[src/rtl/card_grid.sv]
// rtl/card_grid.sv - memory-game card grid: select pairs, hide matches, blink mismatches
// Tracks selected, blinking and hidden cards; the pair checker answers with ms/mf.
module card_grid #(
  parameter int NUM_CARDS    = 36,
  parameter int BLINK_CYCLES = 8
) (
  input  logic                           clk,
  input  logic                           rst,
  input  logic                           s,
  input  logic                           ms,
  input  logic                           mf,
  input  logic [NUM_CARDS-1:0]           cur_bus,
  output logic [NUM_CARDS-1:0]           sel_bus,
  output logic [NUM_CARDS-1:0]           blink_bus,
  output logic [NUM_CARDS-1:0]           hidden_bus,
  output logic                           pair_ready,
  output logic [$clog2(NUM_CARDS+1)-1:0] remaining,
  output logic                           all_clear
);

  localparam int RW = $clog2(NUM_CARDS+1);
  localparam logic [7:0]           BLINK_LOAD = 8'(BLINK_CYCLES - 1);
  localparam logic [RW-1:0]        FULL_COUNT = RW'(NUM_CARDS);
  localparam logic [RW-1:0]        PAIR_COUNT = RW'(2);
  localparam logic [NUM_CARDS-1:0] LSB_ONE    = NUM_CARDS'(1);

  typedef enum logic [2:0] {
    ST_IDLE,
    ST_ONE,
    ST_TWO,
    ST_BLINK,
    ST_DONE
  } state_t;

  state_t                 state, state_nx;
  logic [NUM_CARDS-1:0]   sel_nx, blink_nx, hidden_nx;
  logic [7:0]             cnt, cnt_nx;
  logic [RW-1:0]          rem_nx;
  logic                   cur_onehot;
  logic                   sel_valid;
  logic                   cur_is_sel;
  logic                   all_hidden;

  // A select only counts for exactly one cursor bit on a card still in play.
  assign cur_onehot = (cur_bus != '0) && ((cur_bus & (cur_bus - LSB_ONE)) == '0);
  assign sel_valid  = s && cur_onehot && ((cur_bus & (hidden_bus | blink_bus)) == '0);
  assign cur_is_sel = (cur_bus & sel_bus) != '0;
  assign all_hidden = (hidden_bus | sel_bus) == '1;

  always_comb begin
    state_nx  = state;
    sel_nx    = sel_bus;
    blink_nx  = blink_bus;
    hidden_nx = hidden_bus;
    cnt_nx    = cnt;
    rem_nx    = remaining;
    case (state)
      ST_IDLE: begin
        if (sel_valid) begin
          sel_nx   = sel_bus | cur_bus;
          state_nx = ST_ONE;
        end
      end
      ST_ONE: begin
        if (sel_valid) begin
          if (cur_is_sel) begin
            sel_nx   = sel_bus & ~cur_bus;
            state_nx = ST_IDLE;
          end else begin
            sel_nx   = sel_bus | cur_bus;
            state_nx = ST_TWO;
          end
        end
      end
      ST_TWO: begin
        // ms wins when the checker raises both strobes together
        if (ms) begin
          hidden_nx = hidden_bus | sel_bus;
          sel_nx    = '0;
          rem_nx    = remaining - PAIR_COUNT;
          state_nx  = all_hidden ? ST_DONE : ST_IDLE;
        end else if (mf) begin
          blink_nx = sel_bus;
          cnt_nx   = BLINK_LOAD;
          state_nx = ST_BLINK;
        end
      end
      ST_BLINK: begin
        if (cnt == 8'd0) begin
          blink_nx = '0;
          sel_nx   = '0;
          state_nx = ST_IDLE;
        end else begin
          cnt_nx = cnt - 8'd1;
        end
      end
      ST_DONE: begin
        state_nx = ST_DONE;
      end
      default: begin
        state_nx = ST_IDLE;
      end
    endcase
  end

  always_ff @(posedge clk) begin
    if (!rst) begin
      state      <= ST_IDLE;
      sel_bus    <= '0;
      blink_bus  <= '0;
      hidden_bus <= '0;
      cnt        <= 8'd0;
      remaining  <= FULL_COUNT;
    end else begin
      state      <= state_nx;
      sel_bus    <= sel_nx;
      blink_bus  <= blink_nx;
      hidden_bus <= hidden_nx;
      cnt        <= cnt_nx;
      remaining  <= rem_nx;
    end
  end

  assign pair_ready = (state == ST_TWO);
  assign all_clear  = (state == ST_DONE);

endmodule

[config.mk]
export PLATFORM = ihp-sg13g2
export DESIGN_NAME = card_grid
export DESIGN_NICKNAME = d
export VERILOG_FILES = /design/src/rtl/card_grid.sv
export SDC_FILE = /design/constraint.sdc
export NUM_CORES = 1
export LEC_CHECK = 0
export BUFFER_PORTS_ARGS = -buffer_cell sg13g2_buf_2
export CAP_MARGIN = 25
export CORE_MARGIN = 22
export CORE_UTILIZATION = 61
export CTS_CLUSTER_SIZE = 7
export DETAILED_ROUTE_END_ITERATION = 6
export PLACE_DENSITY = 0.95
export SKIP_LAST_GASP = 1
export SLEW_MARGIN = 20
export SYNTH_ARGS = -nofsm -noshare
export SYNTH_HDL_FRONTEND = slang
export SYNTH_SLANG_ARGS = --single-unit
[constraint.sdc]
create_clock -name clk -period 5.5 [get_ports clk]
set_input_delay 1.1 -clock clk [delete_from_list [all_inputs] [get_ports clk]]
set_output_delay 1.1 -clock clk [all_outputs]
set_load 0.02 [all_outputs]
==> results.sh, run 1 <==
export IMPL_cts_buffers=49
export IMPL_clock_latency_ps=370
export IMPL_rows=38
export IMPL_fin_setup_tns_ps=0
export IMPL_final_max_slew_viol_count=0
export IMPL_design_area_um2=16240
export IMPL_synth_distinct_cells=34
export IMPL_maxCapViolCount=0
export IMPL_ys_seq_area_frac=0.4726
export IMPL_synth_top_area_frac=0.4726
export IMPL_fin_crit_sh=0.5247
export IMPL_multi_input_area_um2=5790
export IMPL_cts_tree="done"
export IMPL_min_from="cnt[7]"
export IMPL_routed_wl_mm=35.78
export IMPL_dpl_cell_count=1084
export IMPL_fanout_violations=1
export IMPL_min_path_type="reg -> reg"
export IMPL_clock_path_buffers=3
export IMPL_pre_cts_ws_ps=2355
export IMPL_post_cts_setup_buffer_count=0
export IMPL_rsz0062_at_grt="no"
export IMPL_port_buffers=155
export IMPL_cts_resized=0
export IMPL_area_growth_syn_to_layout_pct=26.28
export IMPL_ys_flop_type="dfrbpq_1"
export IMPL_leakagePower_nw=406.5
export IMPL_syn_area_um2=12860
export IMPL_max_freq_mhz=346.5
export IMPL_die_h_um=189.2
export IMPL_drive_above_1_share=0.1917
export IMPL_grt_antenna_before_repair=0
export IMPL_ant_nets=0
export IMPL_hold_viol=0
export IMPL_yosys_top_cells_area="dfrbpq_1 (47%), a22oi_1 (8.2%), nor2_1 (7.2%)"
export IMPL_slew_headroom=0.8625
export IMPL_cp_start_kind="input port"
export IMPL_place_area_um2=14710
export IMPL_ios=157
export IMPL_drt_vias_per_instance=6.729
export IMPL_worstPathRequired_ps=5740
export IMPL_path_class="in -> reg"
export IMPL_dr_pass1_iters=5
export IMPL_finalPower_mw=2.499
export IMPL_violations="max-fanout violations"
export IMPL_grt_pass1_wl_mm=54.29
export IMPL_diodes=0
export IMPL_ys_seq_elements=124
export IMPL_vias=7651
export IMPL_tightest_slew_ps=344.8
export IMPL_cts_sinks=124
export IMPL_cts_hold_buffers=0
export IMPL_clk_pin_slew_ps=20
export IMPL_grt_pass1_vias=7346
export IMPL_synth_top_cell_by_area="dfrbpq_1"
export IMPL_period_minus_slack_ps=2886
export IMPL_syn_avg_cell_area_um2=15.72
export IMPL_finClkSkew_ps=9.175
export IMPL_gp_congestion=0.5731
export IMPL_coreArea_um2=20820
export IMPL_die_width_um=189.2
export IMPL_fin_ws_ps=2614
export IMPL_finalNonFillerCells=1137
export IMPL_yosysWarnings=1
export IMPL_cp_end_kind="register"
export IMPL_status="finished with violations"
export IMPL_rrSetupSlack_ps=3310
export IMPL_arrival_ps=3120
export IMPL_yosysMostFrequentCell="nor2_1"
export IMPL_reg2regPathDepth=10
export IMPL_final_util=0.7797
export IMPL_reg2reg_to="sel_bus[16]"
export IMPL_hold_path_depth=2
export IMPL_drc=0
export IMPL_final_nets=1176
export IMPL_dieArea_um2=35790
export IMPL_overflow=0
export IMPL_synthTopCellsByCount="nor2_1 (128), dfrbpq_1 (124), a22oi_1 (97), o21ai_1 (97), nand2_1 (52)"
export IMPL_cts_root_buf="buf_8"
export IMPL_hpwl_mm=26.82
export IMPL_finalSetupViolations=0
export IMPL_floorplan_initialDensity=0.6175
export IMPL_grt_max_degree=17
export IMPL_htree_num_levels=5
export IMPL_wl_per_cell_um=31.47
export IMPL_grtUsageTotal=0.1331
export IMPL_drt_iter0_drc=855
export IMPL_powerDensity_nw_per_um2=153.9
export IMPL_whs_endpoint="cnt[7]"
export IMPL_regArea_um2=6075
export IMPL_r2r_start="cnt[3]"
export IMPL_taps=0
export IMPL_fillerInstances=831
export IMPL_critPathMaxFanout=8
export IMPL_peakVddDrop_uv=3478
export IMPL_hold_slack_ps=285.5
export IMPL_synth_cells=818
## worst max-delay path, stage by stage
cell,delay (ps)
buf_2,60
buf_1,170
nor4_2,250
a21o_1,160
a22oi_1,60
o21ai_1,150
o21ai_1,90
nor4_2,330
a21o_2,230
buf_1,180
buf_1,220
o21ai_1,110
## area by class of cell
| type | instances | share of cell area |
|---|---|---|
| multi-input combinational | 604 | 0.3566 |
| clock buffer | 49 | 0.09265 |
| timing repair buffer | 220 | 0.1157 |
| sequential | 124 | 0.3742 |
| clock inverter | 4 | 0.001341 |
| inverter | 11 | 0.003688 |
| tie | 125 | 0.05588 |
## flip-flops by register name, summed over array words and instances (netlist names)
signal      count
remaining       5
cnt             8
sel_bus        36
hidden_bus     36
blink_bus      36
state           3
## layer usage
metal / up-vias / track usage / wire length, um
Metal1: 3579 / - / -
Metal2: 3473 / 0.3418 / 16920
Metal3: 579 / 0.1919 / 14750
Metal4: 20 / 0.01853 / 3963
Metal5: - / 0 / 150
## report_power, final
| group | switching, mW | internal [mW] |
|---|---|---|
| Clock | 0.347 | 0.863 |
| Combinational | 0.0515 | 0.0180 |
| Sequential | 0.00000000000000135 | 1.22 |
| Total | 0.398 | 2.10 |
## how the worst max path moves through the flow
stage	startpoint	end	slack, ps	cells after the start
2_1_floorplan	cur_bus[6]	sel_bus[0]	2950	12
3_3_place_gp	cur_bus[1]	sel_bus[7]	2400	12
3_5_place_dp	cur_bus[1]	sel_bus[9]	2360	12
4_1_cts	cur_bus[1]	sel_bus[1]	2710	12
5_1_grt	cur_bus[1]	sel_bus[10]	2530	12
6_report	cur_bus[1]	sel_bus[4]	2610	12
## cell usage in the layout, fill, tap and decap left out, types with 13 or more instances in the layout
master and count:
a21oi_1 50, or2_1 26, and4_1 38, buf_8 33, nand4_1 21, buf_2 155
o21ai_1 97, nand3_1 13, nand2_1 52, dfrbpq_1 124, buf_1 65, nor3_1 20
nor2_1 128, a22oi_1 97, buf_16 16, inv_1 15, tiehi 124
## cell families after synthesis
group,Yosys count,share of synthesized area
AO/OA/AOI/OAI,251,0.1928
XOR/XNOR,4,0.004517
buffers and inverters,88,0.07609
flip-flops,124,0.4726
other,2,0.001129
AND/OR/NAND/NOR,349,0.2528
Note: power is estimated with default switching activity, not from simulation.
==> run 2, diff against run 1 <==
--- a/config.mk
+++ b/config.mk
@@ -5,13 +5,14 @@
 export SDC_FILE = /design/constraint.sdc
 export NUM_CORES = 1
 export LEC_CHECK = 0
+export ABC_AREA = 1
 export BUFFER_PORTS_ARGS = -buffer_cell sg13g2_buf_2
 export CAP_MARGIN = 25
 export CORE_MARGIN = 22
-export CORE_UTILIZATION = 61
+export CORE_UTILIZATION = 56
 export CTS_CLUSTER_SIZE = 7
 export DETAILED_ROUTE_END_ITERATION = 6
-export PLACE_DENSITY = 0.95
+export PLACE_DENSITY = 0.88
 export SKIP_LAST_GASP = 1
 export SLEW_MARGIN = 20
 export SYNTH_ARGS = -nofsm -noshare
==> constraint.sdc (replaced) <==
create_clock -name clk -period 2.9 [get_ports clk]
set_input_delay 0.58 -clock clk [delete_from_list [all_inputs] [get_ports clk]]
set_output_delay 0.58 -clock clk [all_outputs]
set_load 0.02 [all_outputs]
==> run 2 against run 1 <==
The flow still finishes with violations (max-fanout violations). Register-to-register slack got worse by 2900 ps. Synthesized cell count increased by 19%. Combinational power increased by 82%. Core utilization decreased by 4.9 points. Area after synthesis increased by 2.1%. Via count increased by 1.0%. Clock-buffer cell count unchanged. Wire length decreased by 2.6%. Sequential share of layout area decreased by 1.4 points. First-iteration DRC count decreased by 29%. Clock skew decreased by 4.1 ps.
==> results.sh, run 2 <==
export IMPL_rows=40
export IMPL_vias=7728
export IMPL_cts_tree="done"
export IMPL_combPwrFrac=0.027
export IMPL_p_seq_frac=0.489
export IMPL_drc=0
export IMPL_finalPower_mw=4.734
export IMPL_max_freq_mhz=378.5
export IMPL_regArea_um2=6075
export IMPL_critPathMaxFanout=8
export IMPL_final_common_cell="nand2_1"
export IMPL_crit_path_end="sel_bus[35]"
export IMPL_yosys_top_cells_area="dfrbpq_1 (46%), nand2_1 (10%), o21ai_1 (8.4%)"
export IMPL_period_minus_slack_ps=2642
export IMPL_grt_antenna_before_repair=0
export IMPL_synth_cells=972
export IMPL_wl_metal2_mm=17.13
export IMPL_cts_buffers=49
export IMPL_syn_area_um2=13130
export IMPL_cts_sinks=124
export IMPL_synth_top_area_frac=0.4629
export IMPL_peakVddDrop_uv=11280
export IMPL_clk_pin_slew_ps=30
export IMPL_final_max_slew_viol_count=0
export IMPL_cp_start_kind="input port"
export IMPL_pre_cts_ws_ps=-12.91
export IMPL_cts_resized=0
export IMPL_p_switching_uw=749.0
export IMPL_area_growth_syn_to_layout_pct=28.46
export IMPL_wl_metal3_mm=15.10
export IMPL_grtUsageTotal=0.1195
export IMPL_slew_headroom=0.8752
export IMPL_clock_path_buffers=3
export IMPL_routed_wl_mm=34.86
export IMPL_htree_num_levels=5
export IMPL_ys_seq_elements=124
export IMPL_yosysWarnings=1
export IMPL_multi_input_area_um2=5802
export IMPL_reg2reg_to="sel_bus[35]"
export IMPL_fanout_violations=1
export IMPL_largestRegisters="blink_bus: 36 flops, hidden_bus: 36 flops, sel_bus: 36 flops"
export IMPL_coreArea_um2=23080
export IMPL_path_class="in -> reg"
export IMPL_synth_distinct_cells=29
export IMPL_status="finished with violations"
export IMPL_path_buf_inv=3
export IMPL_ys_flop_type="dfrbpq_1"
export IMPL_synth_top_cell_by_area="dfrbpq_1"
export IMPL_finClkSkew_ps=5.107
export IMPL_ios=157
export IMPL_drt_vias_per_instance=5.931
export IMPL_dieArea_um2=38850
export IMPL_max_stage_delay_ps=210
export IMPL_drt_iter0_drc=611
export IMPL_leakagePower_nw=493.3
export IMPL_p_int_mw=3.984
export IMPL_hpwl_mm=27.95
export IMPL_wl_metal4_mm=2.503
export IMPL_floorplan_initialDensity=0.5687
export IMPL_clock_power_share=0.484
export IMPL_wl_per_cell_um=26.75
export IMPL_taps=0
export IMPL_synthTopCellsByCount="nand2_1 (187), dfrbpq_1 (124), o21ai_1 (122)"
export IMPL_maxCapViolCount=0
export IMPL_port_buffers=155
export IMPL_hold_viol=0
export IMPL_fin_ws_ps=257.7
export IMPL_dpl_cell_count=1250
export IMPL_mostFrequentLayoutCells="nand2_1 (187), buf_2 (158), dfrbpq_1 (124), tiehi (124), o21ai_1 (122)"
export IMPL_critical_path_top_delay_family="simple AND/OR/NAND/NOR gates"
export IMPL_fillerInstances=1105
export IMPL_swShare=0.1582
export IMPL_fin_setup_tns_ps=0
export IMPL_cp_startpoint="cur_bus[1]"
export IMPL_gp_congestion=0.5463
export IMPL_path_depth=19
export IMPL_rsz0062_at_grt="no"
export IMPL_min_path_type="reg -> reg"
export IMPL_worstPathRequired_ps=3150
export IMPL_ant_nets=0
export IMPL_ys_seq_area_frac=0.4629
export IMPL_cts_hold_buffers=0
export IMPL_grt_pass1_vias=7521
export IMPL_cts_root_buf="buf_8"
export IMPL_clock_latency_ps=370
export IMPL_finalSetupViolations=0
export IMPL_cp_cell_sequence="buf_2 -> nor2_2 -> nand4_1 -> nor3_2 -> nand4_1 -> nor3_2 -> nand4_1 -> nor3_2 -> nand3_1 -> nor2_1 -> nand2_1 -> nand2_1 -> nand3_1 -> nand2_2 -> nand3_1 -> buf_1 -> buf_1 -> nand2_1 -> nor2b_1"
export IMPL_final_nets=1342
export IMPL_yosysMostFrequentCell="nand2_1"
export IMPL_die_h_um=197.1
export IMPL_drive_above_1_share=0.1642
export IMPL_reg2regPathDepth=18
export IMPL_grt_max_degree=17
export IMPL_powerDensity_nw_per_um2=280.8
export IMPL_syn_avg_cell_area_um2=13.50
export IMPL_grt_pass1_wl_mm=52.87
export IMPL_violations="max-fanout violations"
export IMPL_cpMaxStageDelayCell="nor3_2"
export IMPL_dr_pass1_iters=5
export IMPL_final_util=0.7306
export IMPL_die_width_um=197.1
export IMPL_cp_end_kind="register"
export IMPL_diodes=0
export IMPL_tightest_slew_ps=312.9
export IMPL_overflow=0
export IMPL_arrival_ps=2890
export IMPL_finalNonFillerCells=1303
export IMPL_r2r_start="hidden_bus[33]"
export IMPL_fin_crit_sh=0.9111
export IMPL_rrSetupSlack_ps=420
export IMPL_post_cts_setup_buffer_count=0
run 2: worst min path at each step:
stage               cells after the start      startpoint              to  slack [ps]
floorplan                               2          cnt[7]          cnt[7]         260
global placement                        2          cnt[7]          cnt[7]         280
detailed placement                      2          cnt[7]          cnt[7]         290
CTS                                     2          cnt[7]          cnt[7]         290
global route                            1    remaining[5]    remaining[5]         320
finish                                  2  hidden_bus[17]  hidden_bus[17]         290
run 2: layer usage:
layer   vias up  share of wire  track usage
Metal1     3880              -            -
Metal3      381           0.43       0.1853
Metal4       17          0.072     0.007126
Metal2     3450           0.49       0.2982
Metal5        -         0.0036     0.001078
run 2: kinds of logic (layout without fill, tap and decap cells):
logic type | after synthesis | after routing | synth area share
other cells | 2 | 125 | 0.001106
buf+inv | 183 | 391 | 0.09401
flops | 124 | 124 | 0.4629
compound gates | 222 | 222 | 0.1625
simple gates | 441 | 441 | 0.2795
run 2: per-stage QoR:
stage / hold WS [ps] / area, um2
after detailed placement: 285.6 / 15340
after CTS: 294.2 / 16860
after floorplan: 262.8 / 14020
after global placement: 282.9 / 15340
final: 293.6 / 16860
after global routing: 316.9 / 16860
run 2: worst reg2reg max path: stages, from the launching register on:
cell	delay, ps
dfrbpq_1	210
o21ai_1	150
nand4_1	170
nor3_1	230
nand4_1	180
nor4_1	220
nand2b_1	90
nor2b_1	70
nand2_1	60
nor2b_1	60
nand2_1	60
nor2_1	60
nand3_1	110
nand2_2	100
nand3_1	100
buf_1	150
buf_1	170
nand2_1	70
nor2b_1	100
run 2: power groups by stage:
stage | clock network [mW] | logic (mW) | registers (mW)
after detailed placement | 0 | 0.119 | 2.33
after floorplan | 0 | 0.0794 | 2.33
after CTS | 2.30 | 0.121 | 2.31
final | 2.29 | 0.127 | 2.31
after global placement | 0 | 0.118 | 2.33
after global routing | 2.39 | 0.140 | 2.31
run 2: final cells by class:
type / count / share of cell area
repair buffers: 230 / 0.1164
tie cells: 125 / 0.05380
multi-input cells: 663 / 0.3441
clock buffers: 49 / 0.08921
inverters: 108 / 0.03487
clock inverters: 4 / 0.001291
flip-flops and latches: 124 / 0.3603
==> run 3, diff against run 2 <==
--- a/config.mk
+++ b/config.mk
@@ -6,13 +6,14 @@
 export NUM_CORES = 1
 export LEC_CHECK = 0
 export ABC_AREA = 1
-export BUFFER_PORTS_ARGS = -buffer_cell sg13g2_buf_2
 export CAP_MARGIN = 25
 export CORE_MARGIN = 22
-export CORE_UTILIZATION = 56
+export CORE_UTILIZATION = 63
 export CTS_CLUSTER_SIZE = 7
 export DETAILED_ROUTE_END_ITERATION = 6
+export DONT_BUFFER_PORTS = 1
 export PLACE_DENSITY = 0.88
+export RECOVER_POWER = 100
 export SKIP_LAST_GASP = 1
 export SLEW_MARGIN = 20
 export SYNTH_ARGS = -nofsm -noshare
==> run 3 against run 2 <==
The run still ends with max-fanout violations unresolved. Clock power is essentially flat. Cell area is 9.1% lower. Total power is 0.79% lower. Die area is 8.7% lower. Critical endpoint is now sel_bus[1].
==> results.sh, run 3 (synthesized netlist as in run 2, its figures left out) <==
export IMPL_arrival_ps=2880
export IMPL_cts_hold_buffers=0
export IMPL_leakagePower_nw=425.2
export IMPL_grt_max_degree=67
export IMPL_cp_cell_sequence="inv_1 -> nand4_1 -> nor3_2 -> nand4_1 -> nor3_2 -> nand4_1 -> nor3_2 -> nand3_1 -> nor2_1 -> nand2_1 -> nand2_1 -> nand3_1 -> nand2_2 -> nand3_1 -> buf_1 -> buf_1 -> nand2b_1 -> nor2b_1"
export IMPL_fin_crit_sh=0.9132
export IMPL_multi_input_area_um2=5802
export IMPL_reg2reg_to="sel_bus[1]"
export IMPL_tightest_slew_ps=335.8
export IMPL_path_class="in -> reg"
export IMPL_vias=7419
export IMPL_hold_viol=0
export IMPL_rsz0062_at_grt="no"
export IMPL_max_stage_delay_ps=210
export IMPL_largestRegisters="blink_bus: 36 flops, hidden_bus: 36 flops, sel_bus: 36 flops"
export IMPL_drt_iter0_drc=693
export IMPL_violations="max-fanout violations"
export IMPL_final_nets=1171
export IMPL_hpwl_mm=26.89
export IMPL_powerDensity_nw_per_um2=306.4
export IMPL_dieArea_um2=35470
export IMPL_fin_setup_tns_ps=0
export IMPL_pre_cts_ws_ps=8.961
export IMPL_drive_above_1_share=0.05035
export IMPL_regArea_um2=6075
export IMPL_drt_vias_per_instance=6.554
export IMPL_ios=157
export IMPL_reg2regPathDepth=18
export IMPL_r2r_start="blink_bus[28]"
export IMPL_routed_wl_mm=34.76
export IMPL_status="finished with violations"
export IMPL_cpMaxStageDelayCell="nand4_1"
export IMPL_hold_path_depth=2
export IMPL_gp_congestion=0.5619
export IMPL_final_common_cell="nand2_1"
export IMPL_critical_path_top_delay_family="simple AND/OR/NAND/NOR gates"
export IMPL_taps=0
export IMPL_port_buffers=0
export IMPL_wl_per_cell_um=30.71
export IMPL_drc=0
export IMPL_overflow=0
export IMPL_post_cts_setup_buffer_count=0
export IMPL_die_width_um=188.3
export IMPL_min_path_type="reg -> reg"
export IMPL_cts_tree="done"
export IMPL_cts_sinks=124
export IMPL_fin_ws_ps=251.8
export IMPL_floorplan_initialDensity=0.6346
export IMPL_finClkSkew_ps=10.89
export IMPL_min_from="cnt[7]"
export IMPL_slew_headroom=0.8661
export IMPL_rows=38
export IMPL_whs_endpoint="cnt[7]"
export IMPL_peakVddDrop_uv=4299
export IMPL_period_minus_slack_ps=2648
export IMPL_cts_resized=0
export IMPL_clk_pin_slew_ps=20
export IMPL_max_freq_mhz=377.6
export IMPL_mostFrequentLayoutCells="nand2_1 (187), dfrbpq_1 (124), tiehi (124)"
export IMPL_rrSetupSlack_ps=250
export IMPL_path_buf_inv=3
export IMPL_finalPower_mw=4.697
export IMPL_coreArea_um2=20680
export IMPL_grt_pass1_vias=6750
export IMPL_cp_start_kind="input port"
export IMPL_clock_path_buffers=3
export IMPL_die_h_um=188.3
export IMPL_grt_pass1_wl_mm=51.58
export IMPL_area_growth_syn_to_layout_pct=16.80
export IMPL_clock_latency_ps=370
export IMPL_finalSetupViolations=0
export IMPL_fillerInstances=950
export IMPL_dr_pass1_iters=5
export IMPL_worstPathRequired_ps=3140
export IMPL_final_max_slew_viol_count=0
export IMPL_cts_root_buf="buf_8"
export IMPL_fanout_violations=1
export IMPL_critPathMaxFanout=8
export IMPL_maxCapViolCount=0
export IMPL_cts_buffers=49
export IMPL_grtUsageTotal=0.1290
export IMPL_grt_antenna_before_repair=0
export IMPL_ant_nets=0
export IMPL_cp_end_kind="register"
export IMPL_diodes=0
export IMPL_htree_num_levels=5
run 3: worst register-to-register path: stages (launching register included):
cell,delay [ps]
dfrbpq_1,230
o21ai_1,320
nand4_1,210
nor2_1,160
nand4_1,160
nor4_1,190
nand2b_1,90
nor2b_1,100
nand2_1,70
nor2b_1,60
nand2_1,50
nor2_1,70
nand3_1,100
nand2_2,50
nand3_1,90
buf_1,200
buf_1,200
nand2b_1,70
nor2b_1,110
run 3: cell type report:
type,count,share of cell area
sequential,124,0.3963
timing repair buffer,59,0.02817
inverter,108,0.03835
tie,125,0.05918
clock inverter,4,0.001420
multi-input combinational,663,0.3785
clock buffer,49,0.09812
run 3: where the power goes:
group	internal [mW]	switching, mW
clock network	1.64	0.674
registers	2.31	0.00000000000856
logic	0.0185	0.0532
total	3.97	0.728
run 3: worst max-delay path by stage:
stage,start,endpoint,slack (ps),depth (start not counted)
3_5_place_dp,cur_bus[1],sel_bus[29],9,18
4_1_cts,cur_bus[1],sel_bus[29],380,18
5_1_grt,cur_bus[2],sel_bus[26],50,19
3_3_place_gp,cur_bus[1],sel_bus[26],120,19
6_report,cur_bus[2],sel_bus[1],250,18
2_1_floorplan,cur_bus[1],sel_bus[29],370,19
run 3: per-stage QoR:
step	hold WS [ps]	util	instances	instance area (um2)
global placement	279.4	0.6680	1079	13820
finish	289.2	0.7411	1132	15330
floorplan	262.8	-	1095	14020
detailed placement	277.5	0.6680	1079	13820
global route	305.1	0.7411	1132	15330
CTS	286.9	0.7418	1132	15340
run 3: per-layer routing:
layer	vias to the layer above	GRT usage	wire length [um]
Metal5	-	0	19
Metal4	7	0.009422	2810
Metal3	432	0.2000	15400
Metal1	3534	-	-
Metal2	3446	0.3216	16530
